`config.mk`:
```
export PLATFORM = asap7
export DESIGN_NAME = i2c_slave_tx_controller_flat
export DESIGN_NICKNAME = d
export VERILOG_FILES = /design/src/rtl/i2c_slave_pkg.sv /design/src/rtl/i2c_slave_tx_controller_if.sv /design/src/rtl/i2c_scl_edge_detect.sv /design/src/rtl/i2c_slave_tx_controller.sv /design/src/flat_wrapper.sv
export SDC_FILE = /design/constraint.sdc
export NUM_CORES = 1
export LEC_CHECK = 0
export ABC_CLOCK_PERIOD_IN_PS = 170
export BUFFER_PORTS_ARGS = -buffer_cell BUFx4_ASAP7_75t_R
export CORE_UTILIZATION = 50
export CORNER = BC
export DETAILED_ROUTE_END_ITERATION = 8
export PLACE_DENSITY = 0.75
export SLEW_MARGIN = 40
export SYNTH_ARGS = -nofsm -noshare
export SYNTH_HDL_FRONTEND = slang
export SYNTH_HIERARCHICAL = 1
export SYNTH_MINIMUM_KEEP_SIZE = 0
export SYNTH_SLANG_ARGS = --single-unit
```
`constraint.sdc`:
```
# times in ps, capacitances in fF
create_clock -name clock -period 170 [get_ports clock]
set_input_delay 34 -clock clock [delete_from_list [all_inputs] [get_ports clock]]
set_output_delay 34 -clock clock [all_outputs]
set_load 0.5 [all_outputs]
```
`src/rtl/i2c_slave_pkg.sv`:
```
// Shared definitions for the I2C slave controllers: transmit-sequencer state
// encoding and the ACK/NACK bit values seen on SDA during the 9th clock.
package i2c_slave_pkg;

    typedef enum logic [2:0] {
        IDLE,
        FETCH,
        ARM,
        SEND,
        ACKW
    } tx_state_e;

    localparam logic I2C_ACK  = 1'b0;
    localparam logic I2C_NACK = 1'b1;

endpackage

```
`src/rtl/i2c_slave_tx_controller_if.sv`:
```
// Bus bundle between the slave-transmit sequencer and its environment
// (address decoder, transmit byte source, byte serializer, SCL/SDA sync).
interface i2c_slave_tx_controller_if #(
    parameter int CNT_W = 8
);
    logic             start;
    logic             stop_det;
    logic             scl;
    logic             sda;
    logic             tx_valid;
    logic [7:0]       tx_data;
    logic             tx_ready;
    logic             wb_enable;
    logic             wb_data;
    logic             wb_load;
    logic             wb_finish;
    logic             scl_hold;
    logic             busy;
    logic             done;
    logic             nack;
    logic             aborted;
    logic [CNT_W-1:0] byte_cnt;

    modport slave (
        input  start, stop_det, scl, sda, tx_valid, tx_data, wb_load, wb_finish,
        output tx_ready, wb_enable, wb_data, scl_hold, busy, done, nack, aborted, byte_cnt
    );

    modport master (
        output start, stop_det, scl, sda, tx_valid, tx_data, wb_load, wb_finish,
        input  tx_ready, wb_enable, wb_data, scl_hold, busy, done, nack, aborted, byte_cnt
    );

endinterface

```
`src/rtl/i2c_scl_edge_detect.sv`:
```
// Rising/falling edge detector on the synchronized SCL line. The history flop
// resets to 1 (idle bus level) so leaving reset with SCL high is not an edge.
module i2c_scl_edge_detect (
    input  logic clock,
    input  logic reset_n,
    input  logic scl,
    output logic rise,
    output logic fall
);

    logic scl_prev_q;
    logic scl_prev_d;

    assign scl_prev_d = scl;

    // NOTE: sequential state uses non-blocking assignments so every flop samples
    // pre-edge values regardless of block ordering.
    always_ff @(posedge clock) begin
        if (!reset_n) begin
            scl_prev_q <= 1'b1;
        end else begin
            scl_prev_q <= scl_prev_d;
        end
    end

    assign rise = !scl_prev_q && scl;
    assign fall = scl_prev_q && !scl;

endmodule

```
`src/rtl/i2c_slave_tx_controller.sv`:
```
// Slave-transmit (master-read) sequencer: fetches bytes, drives the byte
// serializer and samples the master ACK. Underrun behaviour: I2C_SLAVE_TX_UNDERRUN_FILL_EN.
module i2c_slave_tx_controller
    import i2c_slave_pkg::*;
#(
    parameter logic [7:0] FILL_BYTE = 8'hFF,
    parameter int         CNT_W     = 8
) (
    input  logic                        clock,
    input  logic                        reset_n,
    i2c_slave_tx_controller_if.slave    bus
);

`ifdef I2C_SLAVE_TX_UNDERRUN_FILL_EN
    localparam bit UNDERRUN_FILL = 1'b1;
`else
    localparam bit UNDERRUN_FILL = 1'b0;
`endif

    tx_state_e        state_q,     state_d;
    logic [7:0]       shreg_q,     shreg_d;
    logic [CNT_W-1:0] byte_cnt_q,  byte_cnt_d;
    logic             tx_ready_q,  tx_ready_d;
    logic             wb_enable_q, wb_enable_d;
    logic             scl_hold_q,  scl_hold_d;
    logic             done_q,      done_d;
    logic             nack_q,      nack_d;
    logic             aborted_q,   aborted_d;
    logic             scl_rise,    scl_fall;

    i2c_scl_edge_detect u_scl_edge (
        .clock   (clock),
        .reset_n (reset_n),
        .scl     (bus.scl),
        .rise    (scl_rise),
        .fall    (scl_fall)
    );

    // NOTE: every variable gets a default before the case so no path infers a latch.
    always_comb begin
        state_d     = state_q;
        shreg_d     = shreg_q;
        byte_cnt_d  = byte_cnt_q;
        nack_d      = nack_q;
        aborted_d   = aborted_q;
        tx_ready_d  = 1'b0;
        wb_enable_d = 1'b0;
        scl_hold_d  = 1'b0;
        done_d      = 1'b0;

        if (state_q != IDLE && bus.stop_det) begin
            // A byte already fetched but not yet sent is simply dropped.
            state_d   = IDLE;
            aborted_d = 1'b1;
            done_d    = 1'b1;
        end else begin
            case (state_q)
                IDLE: begin
                    if (bus.start && !bus.stop_det) begin
                        byte_cnt_d = '0;
                        nack_d     = 1'b0;
                        aborted_d  = 1'b0;
                        state_d    = FETCH;
                    end
                end
                FETCH: begin
                    if (bus.tx_valid) begin
                        shreg_d    = bus.tx_data;
                        tx_ready_d = 1'b1;
                        state_d    = ARM;
                    end else if (UNDERRUN_FILL) begin
                        shreg_d = FILL_BYTE;
                        state_d = ARM;
                    end else begin
                        scl_hold_d = 1'b1;
                    end
                end
                ARM: begin
                    if (scl_fall) begin
                        wb_enable_d = 1'b1;
                        state_d     = SEND;
                    end
                end
                SEND: begin
                    if (bus.wb_load) begin
                        shreg_d = {shreg_q[6:0], 1'b0};
                    end
                    // A rise in this same cycle belongs to the 8th bit, never the ACK.
                    if (bus.wb_finish) begin
                        state_d = ACKW;
                    end
                end
                ACKW: begin
                    if (scl_rise) begin
                        if (byte_cnt_q != '1) begin
                            byte_cnt_d = byte_cnt_q + 1'b1;
                        end
                        if (bus.sda == I2C_NACK) begin
                            nack_d  = 1'b1;
                            done_d  = 1'b1;
                            state_d = IDLE;
                        end else begin
                            state_d = FETCH;
                        end
                    end
                end
                default: state_d = IDLE;
            endcase
        end
    end

    // NOTE: the shift register is reset along with the control flops so wb_data
    // reads 0 straight out of reset instead of leftover data.
    always_ff @(posedge clock) begin
        if (!reset_n) begin
            state_q     <= IDLE;
            shreg_q     <= '0;
            byte_cnt_q  <= '0;
            tx_ready_q  <= 1'b0;
            wb_enable_q <= 1'b0;
            scl_hold_q  <= 1'b0;
            done_q      <= 1'b0;
            nack_q      <= 1'b0;
            aborted_q   <= 1'b0;
        end else begin
            state_q     <= state_d;
            shreg_q     <= shreg_d;
            byte_cnt_q  <= byte_cnt_d;
            tx_ready_q  <= tx_ready_d;
            wb_enable_q <= wb_enable_d;
            scl_hold_q  <= scl_hold_d;
            done_q      <= done_d;
            nack_q      <= nack_d;
            aborted_q   <= aborted_d;
        end
    end

    assign bus.tx_ready  = tx_ready_q;
    assign bus.wb_enable = wb_enable_q;
    assign bus.wb_data   = shreg_q[7];
    assign bus.scl_hold  = scl_hold_q;
    assign bus.busy      = (state_q != IDLE);
    assign bus.done      = done_q;
    assign bus.nack      = nack_q;
    assign bus.aborted   = aborted_q;
    assign bus.byte_cnt  = byte_cnt_q;

endmodule

```
`src/flat_wrapper.sv`:
```
// flat-port wrapper written by rule: the top's interface ports become plain ports
module i2c_slave_tx_controller_flat import i2c_slave_pkg::*;
#(
    parameter logic [7:0] FILL_BYTE = 8'hFF,
    parameter int         CNT_W     = 8
)
  (clock, reset_n, bus_start, bus_stop_det, bus_scl, bus_sda, bus_tx_valid, bus_tx_data, bus_wb_load, bus_wb_finish, bus_tx_ready, bus_wb_enable, bus_wb_data, bus_scl_hold, bus_busy, bus_done, bus_nack, bus_aborted, bus_byte_cnt);
  i2c_slave_tx_controller_if #(.CNT_W(CNT_W)) bus_i ();
  input  logic clock;
  input  logic reset_n;
  input wire logic [$bits(bus_i.start)-1:0] bus_start;
  input wire logic [$bits(bus_i.stop_det)-1:0] bus_stop_det;
  input wire logic [$bits(bus_i.scl)-1:0] bus_scl;
  input wire logic [$bits(bus_i.sda)-1:0] bus_sda;
  input wire logic [$bits(bus_i.tx_valid)-1:0] bus_tx_valid;
  input wire logic [$bits(bus_i.tx_data)-1:0] bus_tx_data;
  input wire logic [$bits(bus_i.wb_load)-1:0] bus_wb_load;
  input wire logic [$bits(bus_i.wb_finish)-1:0] bus_wb_finish;
  output wire logic [$bits(bus_i.tx_ready)-1:0] bus_tx_ready;
  output wire logic [$bits(bus_i.wb_enable)-1:0] bus_wb_enable;
  output wire logic [$bits(bus_i.wb_data)-1:0] bus_wb_data;
  output wire logic [$bits(bus_i.scl_hold)-1:0] bus_scl_hold;
  output wire logic [$bits(bus_i.busy)-1:0] bus_busy;
  output wire logic [$bits(bus_i.done)-1:0] bus_done;
  output wire logic [$bits(bus_i.nack)-1:0] bus_nack;
  output wire logic [$bits(bus_i.aborted)-1:0] bus_aborted;
  output wire logic [$bits(bus_i.byte_cnt)-1:0] bus_byte_cnt;
  assign bus_i.start = bus_start;
  assign bus_i.stop_det = bus_stop_det;
  assign bus_i.scl = bus_scl;
  assign bus_i.sda = bus_sda;
  assign bus_i.tx_valid = bus_tx_valid;
  assign bus_i.tx_data = bus_tx_data;
  assign bus_i.wb_load = bus_wb_load;
  assign bus_i.wb_finish = bus_wb_finish;
  assign bus_tx_ready = bus_i.tx_ready;
  assign bus_wb_enable = bus_i.wb_enable;
  assign bus_wb_data = bus_i.wb_data;
  assign bus_scl_hold = bus_i.scl_hold;
  assign bus_busy = bus_i.busy;
  assign bus_done = bus_i.done;
  assign bus_nack = bus_i.nack;
  assign bus_aborted = bus_i.aborted;
  assign bus_byte_cnt = bus_i.byte_cnt;
  i2c_slave_tx_controller #(.FILL_BYTE(FILL_BYTE), .CNT_W(CNT_W)) u_core (.clock(clock), .reset_n(reset_n), .bus(bus_i));
endmodule
```
# Word level (Yosys, flattened, before mapping)
# Index checks and enable logic that the tools add are counted.
# op_classes
reduce_logical	21
add_sub_neg	1
bitwise_logic	4
eq_ne	13
n_mux	27
# ops
cell	n
8-bit two-way mux	5
8-bit one-hot mux with 2 select lines	2
3-bit two-way mux	5
3-bit one-hot mux with 5 select lines	1
5-bit AND reduction	3
1-bit two-way mux	13
8-bit by 1-bit adder with 8-bit output (second input constant)	1
2-bit by 1-bit != test with 1-bit output (second input constant)	4
2-bit != test (second input constant)	4
8-bit != test (second input constant)	1
2-bit nonzero test	4
3-bit by 2-bit == test with 1-bit output (second input constant)	2
3-bit OR reduction	2
1-bit logical AND	4
1-bit inverter	4
4-bit AND reduction	1
3-bit by 1-bit == test with 1-bit output (second input constant)	1
3-bit == test (second input constant)	1
1-bit zero test	3
3-bit zero test	1
3-bit nonzero test	1
1-bit one-hot mux with 2 select lines	1
2-bit AND reduction	1
2-bit OR reduction	1
# totals
in_bits	17
ff_bits	26
word_cells	76

# Longest topological paths before layout
# Gate-level depths: netlist of the first run.
# logic_depth
depth_word	5
mapped_depth	8
mapped_depth_nobuf	6

# Cells and area by module
# Netlist of the first run, hierarchy kept.
# by_module_without_submodules
mod	area_each_um2	n_inst	seq_area_each_um2	cells_per_inst
i2c_slave_tx_controller	21.024	1	7.290	165
i2c_scl_edge_detect	0.729	1	0.292	5

# Worst setup path before layout of the first run
# Ideal clock, no wire load.
# synth_path
path_kind	flip-flop to flip-flop
startpoint	register u_core.state_q[1]
endpoint	register u_core.shreg_q[1]
t_required_ps	154.8
period_less_slack_ps	173.0
setup_slack_ps	-3.0
path_stages_with_launch	9
setup_ps	15.2
arrival_ps	157.8
cell_sequence	DFFHQNx1 BUFx6f AND2x4 AOI21x1 OR4x1 BUFx6f BUFx12f NAND2x1 OA211x2
# synth_via
elab_chain_len	4
word_cells_on_any_way	10
classes_between	eq/ne (4); mux (1); bitwise (1); reduce/logical (4)
# synth_rtl
item	line	rtl
start, declared	i2c_slave_tx_controller.sv:20	tx_state_e state_q, state_d;
start signal, assigned	i2c_slave_tx_controller.sv:126	state_q <= state_d;
parallel branches: the longest is 4 deep, another holds 4-bit AND reduction	n/a	
end signal, assigned	i2c_slave_tx_controller.sv:127	shreg_q <= shreg_d;
end, declared	i2c_slave_tx_controller.sv:21	logic [7:0] shreg_q, shreg_d;
# Several ways; the timed one is not identified.
# A chain may end at the register's enable or synchronous reset.

# Worst setup path in the final report of the first run
# layout_path
startpoint	register u_core.state_q[1]
endpoint	register u_core.shreg_q[2]
# The elaborated chain is that of the path after synthesis.

==> impl_metrics.toml, run 1 <==
[logic_synthesis]
syn-num-nets = 187
async_flop_share_pct = 0
synth_area_leaders = "DFFHQNx1, NAND2x1, OAI21x1"
netlist.area_leader.share_pct = 34.85
ys_seq_area_share_pct = 34.85
synth_area_um2 = 21.75
yosys.area.top_type = "DFFHQNx1"
yosysWarnings = 34
syn-mean-instance-area_um2 = 0.1280
synth-main-ff-cell = "DFFHQNx1"
synth_cell_types = 31
synth-seq-cells = 26
synthCells = 170

[worst_setup_path]
crit_path_frequent_cell = "BUFx6f"
crit_path_max_incr_delay_ps = 44
crit_chain = "BUFx6f -> BUFx12f -> AND2x4 -> AOI21x1 -> OR4x1 -> BUFx6f -> NAND2x1 -> OA211x2"
startpoint_type = "flip-flop"
crit_arrival_ps = 212
endpoint_kind = "flip-flop"
required_ps = 199
worst-path-buf-inv = 3
crit_fanout = 8
crit_family = "simple AND/OR/NAND/NOR gates"
cpMaxStageDelayCell = "DFFHQNx1"
setup.worst_path.class = "reg -> reg"

[floorplanning]
chipWidth_um = 8.595
pin_count = 33
core-area_um2 = 42.34
die_area_um2 = 73.87
rows = 24
start_util_pct = 51.38
fp.dieH_um = 8.595

[timing]
fmax_mhz = 5477
fin_crit_sh_pct = 107.4
skew_ps = 3.994
slew_viol_final = 0
worst_slack_ps = -12.59
slew_headroom_pct = 89.33
tightest_slew_ps = 34.14
finalSetupViolCount = 18
hold_viol = 0
rsz0062_at_grt = "yes"
period_needed_ps = 182.6

[cells_and_area]
fin_nets = 250
multiInputGateArea_um2 = 11.68
regArea_um2 = 7.596
fillCellCount = 215
drive_gt1_share_pct = 52.59
diodes = 0
instances_no_fill = 280
area_growth_pct = 36.46
final_util_pct = 70.11

[drt]
drc_errors = 0
drt-initial-drc-count = 16
postRouteAntennaNets = 0
wirelength_um = 428
wire_per_inst_um = 1.529
dr.pass1.iters = 2
avgViaCountPerCell = 6.021
num_vias = 1686

[place]
gp_congestion = 0.5055
portBuffers = 32
dp_cells = 263
dp.final_hpwl_um = 328.3

[worst_hold_path]
hold_class = "in -> reg"

[clock_tree]
clock_latency_ps = 38
cts_made_buffers = 3
htreeDepth = 1
cts_tree = "done"
clock-sinks = 26
cts-root-buf = "BUFx2"
cts.reportedPaths.clkPinSlew_ps = 34
clock_tree.buffer_depth = 2

[global_routing]
grt_overflow = 0
grt_start_max_net_pins = 20
grt_pass1_vias = 1725
grt_pass1_wl_um = 711
track_usage_pct = 7.179

[outcome]
violations = "negative setup slack"
status = "finished, violations left"

[power_and_ir_drop]
power.total_mw = 0.8074
p_per_area_mw_per_mm2 = 27200
cellLeakagePower_nw = 22.82
ir_drop_mv = 5.638

[flow_run]
drv_cap = 0
## through the flow
stage / setup WS, ps / instance area, µm² / setup TNS, ps / hold WS [ps]
2_1_floorplan: 0.01296 / 21.75 / 0 / 28.36
3_3_place_gp: -8.016 / 27.18 / -21.33 / 36.29
3_5_place_dp: -10.76 / 27.18 / -39.71 / 38.33
4_1_cts: -13.13 / 28.39 / -138.2 / 13.17
5_1_grt: -18.09 / 29.68 / -226.8 / 13.52
6_report: -12.59 / 29.68 / -130.0 / 14.00
## synth_stat cells, drive strengths merged, types with 3 or more instances
cell type and number:
AND2 9, AND3 4, AND4 3, AND5 3
AO21 6, AOI21 5, BUF 11, DFFHQN 26
INV 24, NAND2 19, NOR2 7, OA21 12
OA211 9, OAI21 12, OR3 11, OR4 4
## logic make-up after synthesis
kind of cell | synth area share (%)
AOI/OAI and AO/OA | 23.46
buffers and inverters | 12.67
DFF | 34.85
and+or+nand+nor | 29.02
## state kept, by name (all words and copies together), names as in the netlist
name,cells
u_core/bus.byte_cnt,8
u_core/shreg_q,8
u_core/state_q,3
u_core/bus.aborted,1
u_core/bus.done,1
u_core/bus.nack,1
u_core/bus.scl_hold,1
u_core/bus.tx_ready,1
u_core/bus.wb_enable,1
u_core/u_scl_edge/scl_prev_q,1
## metal layers
| layer | GRT usage (%) | wire, µm |
|---|---|---|
| M7 | 0 | 0 |
| M6 | 0 | 0 |
| M5 | 3.161 | 22 |
| M4 | 1.975 | 26 |
| M3 | 16.03 | 227 |
| M2 | 13.33 | 152 |
## what timing repair did
item,4_1_cts,5_1_grt
pin swaps,5,15
endpoints found under the setup margin,5,18
gates cloned,0,1
gates resized for setup,7,14
setup buffers,8,5
hold buffers,0,0
## worst paths after layout
kind	cells past startpoint	slack, ps	from	endpoint
worst max register to register	8	-13	u_core/state_q[1]	u_core/shreg_q[2]
worst max-delay path	8	-13	u_core/state_q[1]	u_core/shreg_q[2]
worst min-delay path	2	14	reset_n	u_core/u_scl_edge/scl_prev_q
worst min register to register	1	40	u_core/bus.aborted	u_core/bus.aborted
## layout make-up
class                           count  share of cell area, %
Clock buffer                        4                  1.130
Inverter                           24                  4.077
Multi-Input combinational cell    109                  39.34
Sequential cell                    26                  25.59
Tap cell                           48                  4.715
Timing Repair Buffer               69                  25.15
## cells in the final DEF (no fill, tap or decap), types with 4 or more instances in the layout
master    count
AO21x1        6
NAND2x2       4
DFFHQNx1     25
OAI21x1      12
OA21x2       12
NOR2x1        4
AOI21x1       5
OR3x1         9
OR4x1         4
BUFx3        24
INVx1        19
OA211x2       9
NAND2x1      15
BUFx6f       11
BUFx2         4
AND2x2        6
BUFx4        31
## where the power goes
part / switching (mW) / internal (mW)
clock: 0.0720 / 0.0384
sequential: 0.0171 / 0.278
combinational: 0.170 / 0.232
(Power assumes the default switching activity.)
==> run 2, diff against run 1 <==
CORE_UTILIZATION = 49   (was 50)
PLACE_DENSITY = 0.74   (was 0.75)
SYNTH_HIERARCHICAL = default   (was 1)
SYNTH_MINIMUM_KEEP_SIZE = default   (was 0)
==> impl_metrics.toml, run 2 <==
[outcome]
status = "finished, violations left"
violations = "negative setup slack"

[drt]
wl_m2_um = 148
avgViaCountPerCell = 6.189
wire_per_inst_um = 1.489
drt-initial-drc-count = 36
num_vias = 1671
drc_errors = 0
wirelength_um = 402
postRouteAntennaNets = 0
route.m4.wl_um = 30
dr.pass1.iters = 3
wl_m3_um = 203

[clock_tree]
clock-sinks = 26
cts-root-buf = "BUFx2"
clock_tree.buffer_depth = 2
cts_made_buffers = 3
clock_latency_ps = 36
cts.reportedPaths.clkPinSlew_ps = 31
cts_hold_buf = 0
htreeDepth = 1
cts_tree = "done"

[global_routing]
grt_overflow = 0
track_usage_pct = 7.459
grt_start_max_net_pins = 28
grt_pass1_wl_um = 684
grt_pass1_vias = 1651

[logic_synthesis]
synth-main-ff-cell = "DFFHQNx1"
synth_comb_area_leader = "simple AND/OR/NAND/NOR gates"
ys_seq_area_share_pct = 37.09
async_flop_share_pct = 0
synth_compound_area_share_pct = 22.90
synth.most_common_cell = "INVx1"
syn-num-nets = 187
yosysWarnings = 1
synthAdderAreaFrac_pct = 0
synthXorXnorAreaFrac_pct = 0
synth_cell_types = 25
netlist.area_leader.share_pct = 37.09
synth-seq-cells = 26
syn-mean-instance-area_um2 = 0.1202
synthSimpleGateAreaFrac_pct = 28.67
synthCells = 170
synth_area_leaders = "DFFHQNx1, AO21x1, NAND2x1"
yosys.area.top_type = "DFFHQNx1"
synth_common_cells = "INVx1, DFFHQNx1, AO21x1"
synth_area_um2 = 20.44

[floorplanning]
chipWidth_um = 8.458
core-area_um2 = 39.91
rows = 23
pin_count = 33
die_area_um2 = 71.54
start_util_pct = 51.22
fp.dieH_um = 8.458

[worst_setup_path]
setup.worst_path.class = "reg -> reg"
endpoint = "u_core.shreg_q[6]"
required_ps = 199
crit_fanout = 8
endpoint_kind = "flip-flop"
rr_endpoint = "u_core.shreg_q[6]"
cp-startpoint = "u_core.state_q[1]"
r2r_slack_ps = -6
crit_arrival_ps = 205
reg2regPathDepth = 8
r2r_start = "u_core.state_q[1]"
startpoint_type = "flip-flop"

[place]
gp_congestion = 0.4866
place_ws_ps = -18.51
dp.final_hpwl_um = 304.6
post_dp_cell_area_um2 = 26.32
portBuffers = 32

[timing]
worst_slack_ps = -5.782
skew_ps = 2.870
slew_viol_final = 0
period_needed_ps = 175.8
hold_viol = 0
tightest_slew_ps = 36.35
rsz0062_at_grt = "yes"
fin_crit_sh_pct = 103.4
finalSetupViolCount = 17
fmax_mhz = 5689
slew_headroom_pct = 88.64

[cells_and_area]
fin_nets = 243
final_cell_area_um2 = 27.64
final_common_cell = "BUFx4"
mostFrequentLayoutCells = "BUFx4, INVx1, DFFHQNx1, BUFx3, AO21x1"
area_growth_pct = 35.24
diodes = 0
drive_gt1_share_pct = 44.64

[power_and_ir_drop]
ir_drop_mv = 8.113
p_per_area_mw_per_mm2 = 25740
cellLeakagePower_nw = 19.96

[flow_run]
drv_cap = 0

[worst_hold_path]
hold_class = "in -> reg"
run 2: cell count changes after synthesis, moves of 5 or more:
cell	delta
NOR2x1	+6
OA21x2	-9
OR3x1	-5
AND3x1	+7
INVx1	+8
BUFx2	+5
OAI21x1	-12
AO21x1	+11
AO32x1	+8
run 2: area by class of cell:
type | instances | area [µm²]
fill | 234 | 12.26
multi-input combinational | 105 | 10.73
sequential | 26 | 7.596
timing repair buffer | 62 | 6.503
tap | 46 | 1.341
inverter | 28 | 1.254
clock buffer | 3 | 0.2187
run 2: what timing repair did:
item,CTS,global route
resized for setup,10,2
setup buffers,4,2
cloned,1,0
pin swaps,8,2
endpoints found under the setup margin,17,18
run 2: cell families (layout without fill, tap and decap cells):
group | after synthesis | in the layout
compound gates | 43 | 43
simple gates | 62 | 62
flops | 26 | 26
buf+inv | 39 | 93
run 2: worst max-delay path, cell delays in order (launching register included):
cell and delay [ps]:
DFFHQNx1 43, BUFx6f 17, BUFx12f 14, NAND2x2 5, OA21x2 12, OR4x1 27
BUFx6f 19, NAND2x1 8, OA211x2 20
run 2: stage by stage:
step                util [%]  power, mW  cells  setup TNS (ps)  hold slack [ps]
floorplan                  -     0.5084    170          -75.67            33.46
global placement       65.95     0.5810    260          -161.2            36.10
detailed placement     65.95     0.5835    260          -194.9            36.76
CTS                    68.76     0.7036    268          -64.65            12.94
global route           69.27     0.7345    270          -153.3            11.19
finish                 69.27     0.7117    270          -59.96            12.80
run 2: per-layer routing:
layer,track usage (%),share of wire [%]
M2,15.96,37
M3,15.47,50
M4,2.041,7.5
M5,2.773,5.0
M6,0,0
M7,0,0
run 2: worst min path at each step:
stage | startpoint | end | depth (start not counted)
3_3_place_gp | u_core.bus.nack | u_core.bus.nack | 1
4_1_cts | bus_tx_valid | u_core.bus.tx_ready | 2
2_1_floorplan | bus_tx_valid | u_core.bus.tx_ready | 1
6_report | bus_tx_valid | u_core.bus.tx_ready | 2
3_5_place_dp | u_core.bus.aborted | u_core.bus.aborted | 1
5_1_grt | bus_tx_valid | u_core.bus.tx_ready | 2
run 2: report_power, final:
part           internal [mW]  switching (mW)  leakage, nW  total, mW
combinational          0.193           0.129         15.5      0.322
clock                 0.0244          0.0671        0.130     0.0914
sequential             0.274          0.0245         4.29      0.298
==> run 3, diff against run 2 <==
GPL_TIMING_DRIVEN = 0   (was default)
==> impl_metrics.toml, run 3 (synthesized netlist as in run 2, its figures left out) <==
[cells_and_area]
fin_nets = 233
mostFrequentLayoutCells = "BUFx4, INVx1, DFFHQNx1, AO21x1, NAND2x1"
final_common_cell = "BUFx4"
area_growth_pct = 30.17
final_util_pct = 66.68
diodes = 0
final_cell_area_um2 = 26.61
fillCellCount = 204
drive_gt1_share_pct = 40.47

[power_and_ir_drop]
seqPwrFrac_pct = 41.2
cellLeakagePower_nw = 18.25
power_switching_mw = 0.2171
ir_drop_mv = 9.246
p_per_area_mw_per_mm2 = 26200
pwr-share-comb_pct = 43.4
clkPwrFrac_pct = 15.5
power.share.switching_pct = 31.13
p_int_mw = 0.4802

[floorplanning]
pin_count = 33
die_area_um2 = 71.54
start_util_pct = 51.22
rows = 23
chipWidth_um = 8.458
fp.dieH_um = 8.458
core-area_um2 = 39.91

[worst_setup_path]
startpoint_type = "flip-flop"
endpoint_kind = "flip-flop"
reg2regPathDepth = 7
setup.worst_path.class = "reg -> reg"
required_ps = 199
crit_fanout = 8
crit_arrival_ps = 207

[clock_tree]
clock_tree.buffer_depth = 2
clock-sinks = 26
htreeDepth = 1
cts_tree = "done"
cts-root-buf = "BUFx2"
clock_latency_ps = 38
cts.reportedPaths.clkPinSlew_ps = 32
cts_made_buffers = 3

[place]
dp.final_hpwl_um = 280.3
post_dp_cell_area_um2 = 25.18
place_ws_ps = -18.85
gp_congestion = 0.4893
portBuffers = 31

[global_routing]
grt_pass1_vias = 1583
grt_pass1_wl_um = 634
grt_overflow = 0
track_usage_pct = 7.000
grt_start_max_net_pins = 15

[drt]
wl_m3_um = 181
wire_per_inst_um = 1.467
num_vias = 1577
wl_m2_um = 152
drt-initial-drc-count = 20
route.m4.wl_um = 31
wirelength_um = 383
dr.pass1.iters = 2
postRouteAntennaNets = 0
drc_errors = 0
avgViaCountPerCell = 6.042

[worst_hold_path]
hold-path-cell-count = 2
hold_class = "in -> reg"

[timing]
finalSetupViolCount = 15
worst_slack_ps = -7.887
period_needed_ps = 177.9
hold_viol = 0
tightest_slew_ps = 35.79
skew_ps = 3.152
slew_viol_final = 0
slew_headroom_pct = 88.82
rsz0062_at_grt = "yes"
fin_crit_sh_pct = 104.6
fmax_mhz = 5622

[flow_run]
drv_cap = 0

[outcome]
violations = "negative setup slack"
status = "finished, violations left"
run 3: cell types whose count changed in the layout (fill, tap and decap cells not counted), sizes merged:
cell | previous run | this run
BUF | 65 | 56
run 3: stage by stage:
stage               total power, mW  hold WS [ps]  TNS, ps  cells
floorplan                    0.5084         33.46   -75.67    170
global placement             0.5608         36.17   -167.8    247
detailed placement           0.5632         36.33   -172.9    247
CTS                          0.6960         10.41   -86.08    259
global route                 0.7179         9.857   -163.4    261
finish                       0.6972         11.92   -80.95    261
run 3: final cells by class:
cell class | instances | area [µm²] | share of cell area, %
plain buffers | 11 | 1.327 | 4.986
clock buffers | 4 | 0.3353 | 1.260
inverters | 28 | 1.239 | 4.658
multi-input cells | 105 | 10.66 | 40.05
flip-flops and latches | 26 | 7.582 | 28.49
well taps | 46 | 1.341 | 5.041
repair buffers | 41 | 4.126 | 15.51
run 3: power by group through the flow:
stage,registers [mW],clock network (mW),logic [mW]
after floorplan,0.295,0,0.213
after global placement,0.296,0,0.264
after detailed placement,0.296,0,0.267
after CTS,0.287,0.110,0.299
after global routing,0.288,0.115,0.315
final,0.287,0.108,0.302
run 3: worst max-delay path, cell delays in order (launching register included):
cell	delay (ps)
DFFHQNx1	43
BUFx6f	17
NAND2x2	9
OR4x1	26
AO32x1	25
BUFx6f	16
NOR2x2	12
AO32x1	19
run 3: final timing paths:
path	start	end	slack, ps
max	u_core.state_q[1]	u_core.bus.byte_cnt[1]	-8
min	bus_tx_valid	u_core.bus.tx_ready	12
max reg2reg	u_core.state_q[1]	u_core.bus.byte_cnt[1]	-8
min reg2reg	u_core.bus.aborted	u_core.bus.aborted	37
run 3: repair_timing:
action / CTS / global route
hold endpoints to repair: 0 / 0
setup endpoints to repair: 11 / 17
hold buffers: 0 / 0
resized for setup: 2 / 2
pin swaps: 7 / 2
setup buffers: 8 / 2
run 3: per-layer routing:
| layer | up-vias | part of all wire [%] | track usage (%) |
|---|---|---|---|
| M1 | 663 | - | - |
| M2 | 820 | 40 | 15.09 |
| M3 | 70 | 47 | 13.90 |
| M4 | 24 | 8.1 | 2.401 |
| M5 | 0 | 4.4 | 2.836 |
| M6 | 0 | 0 | 0 |
| M7 | - | 0 | 0 |
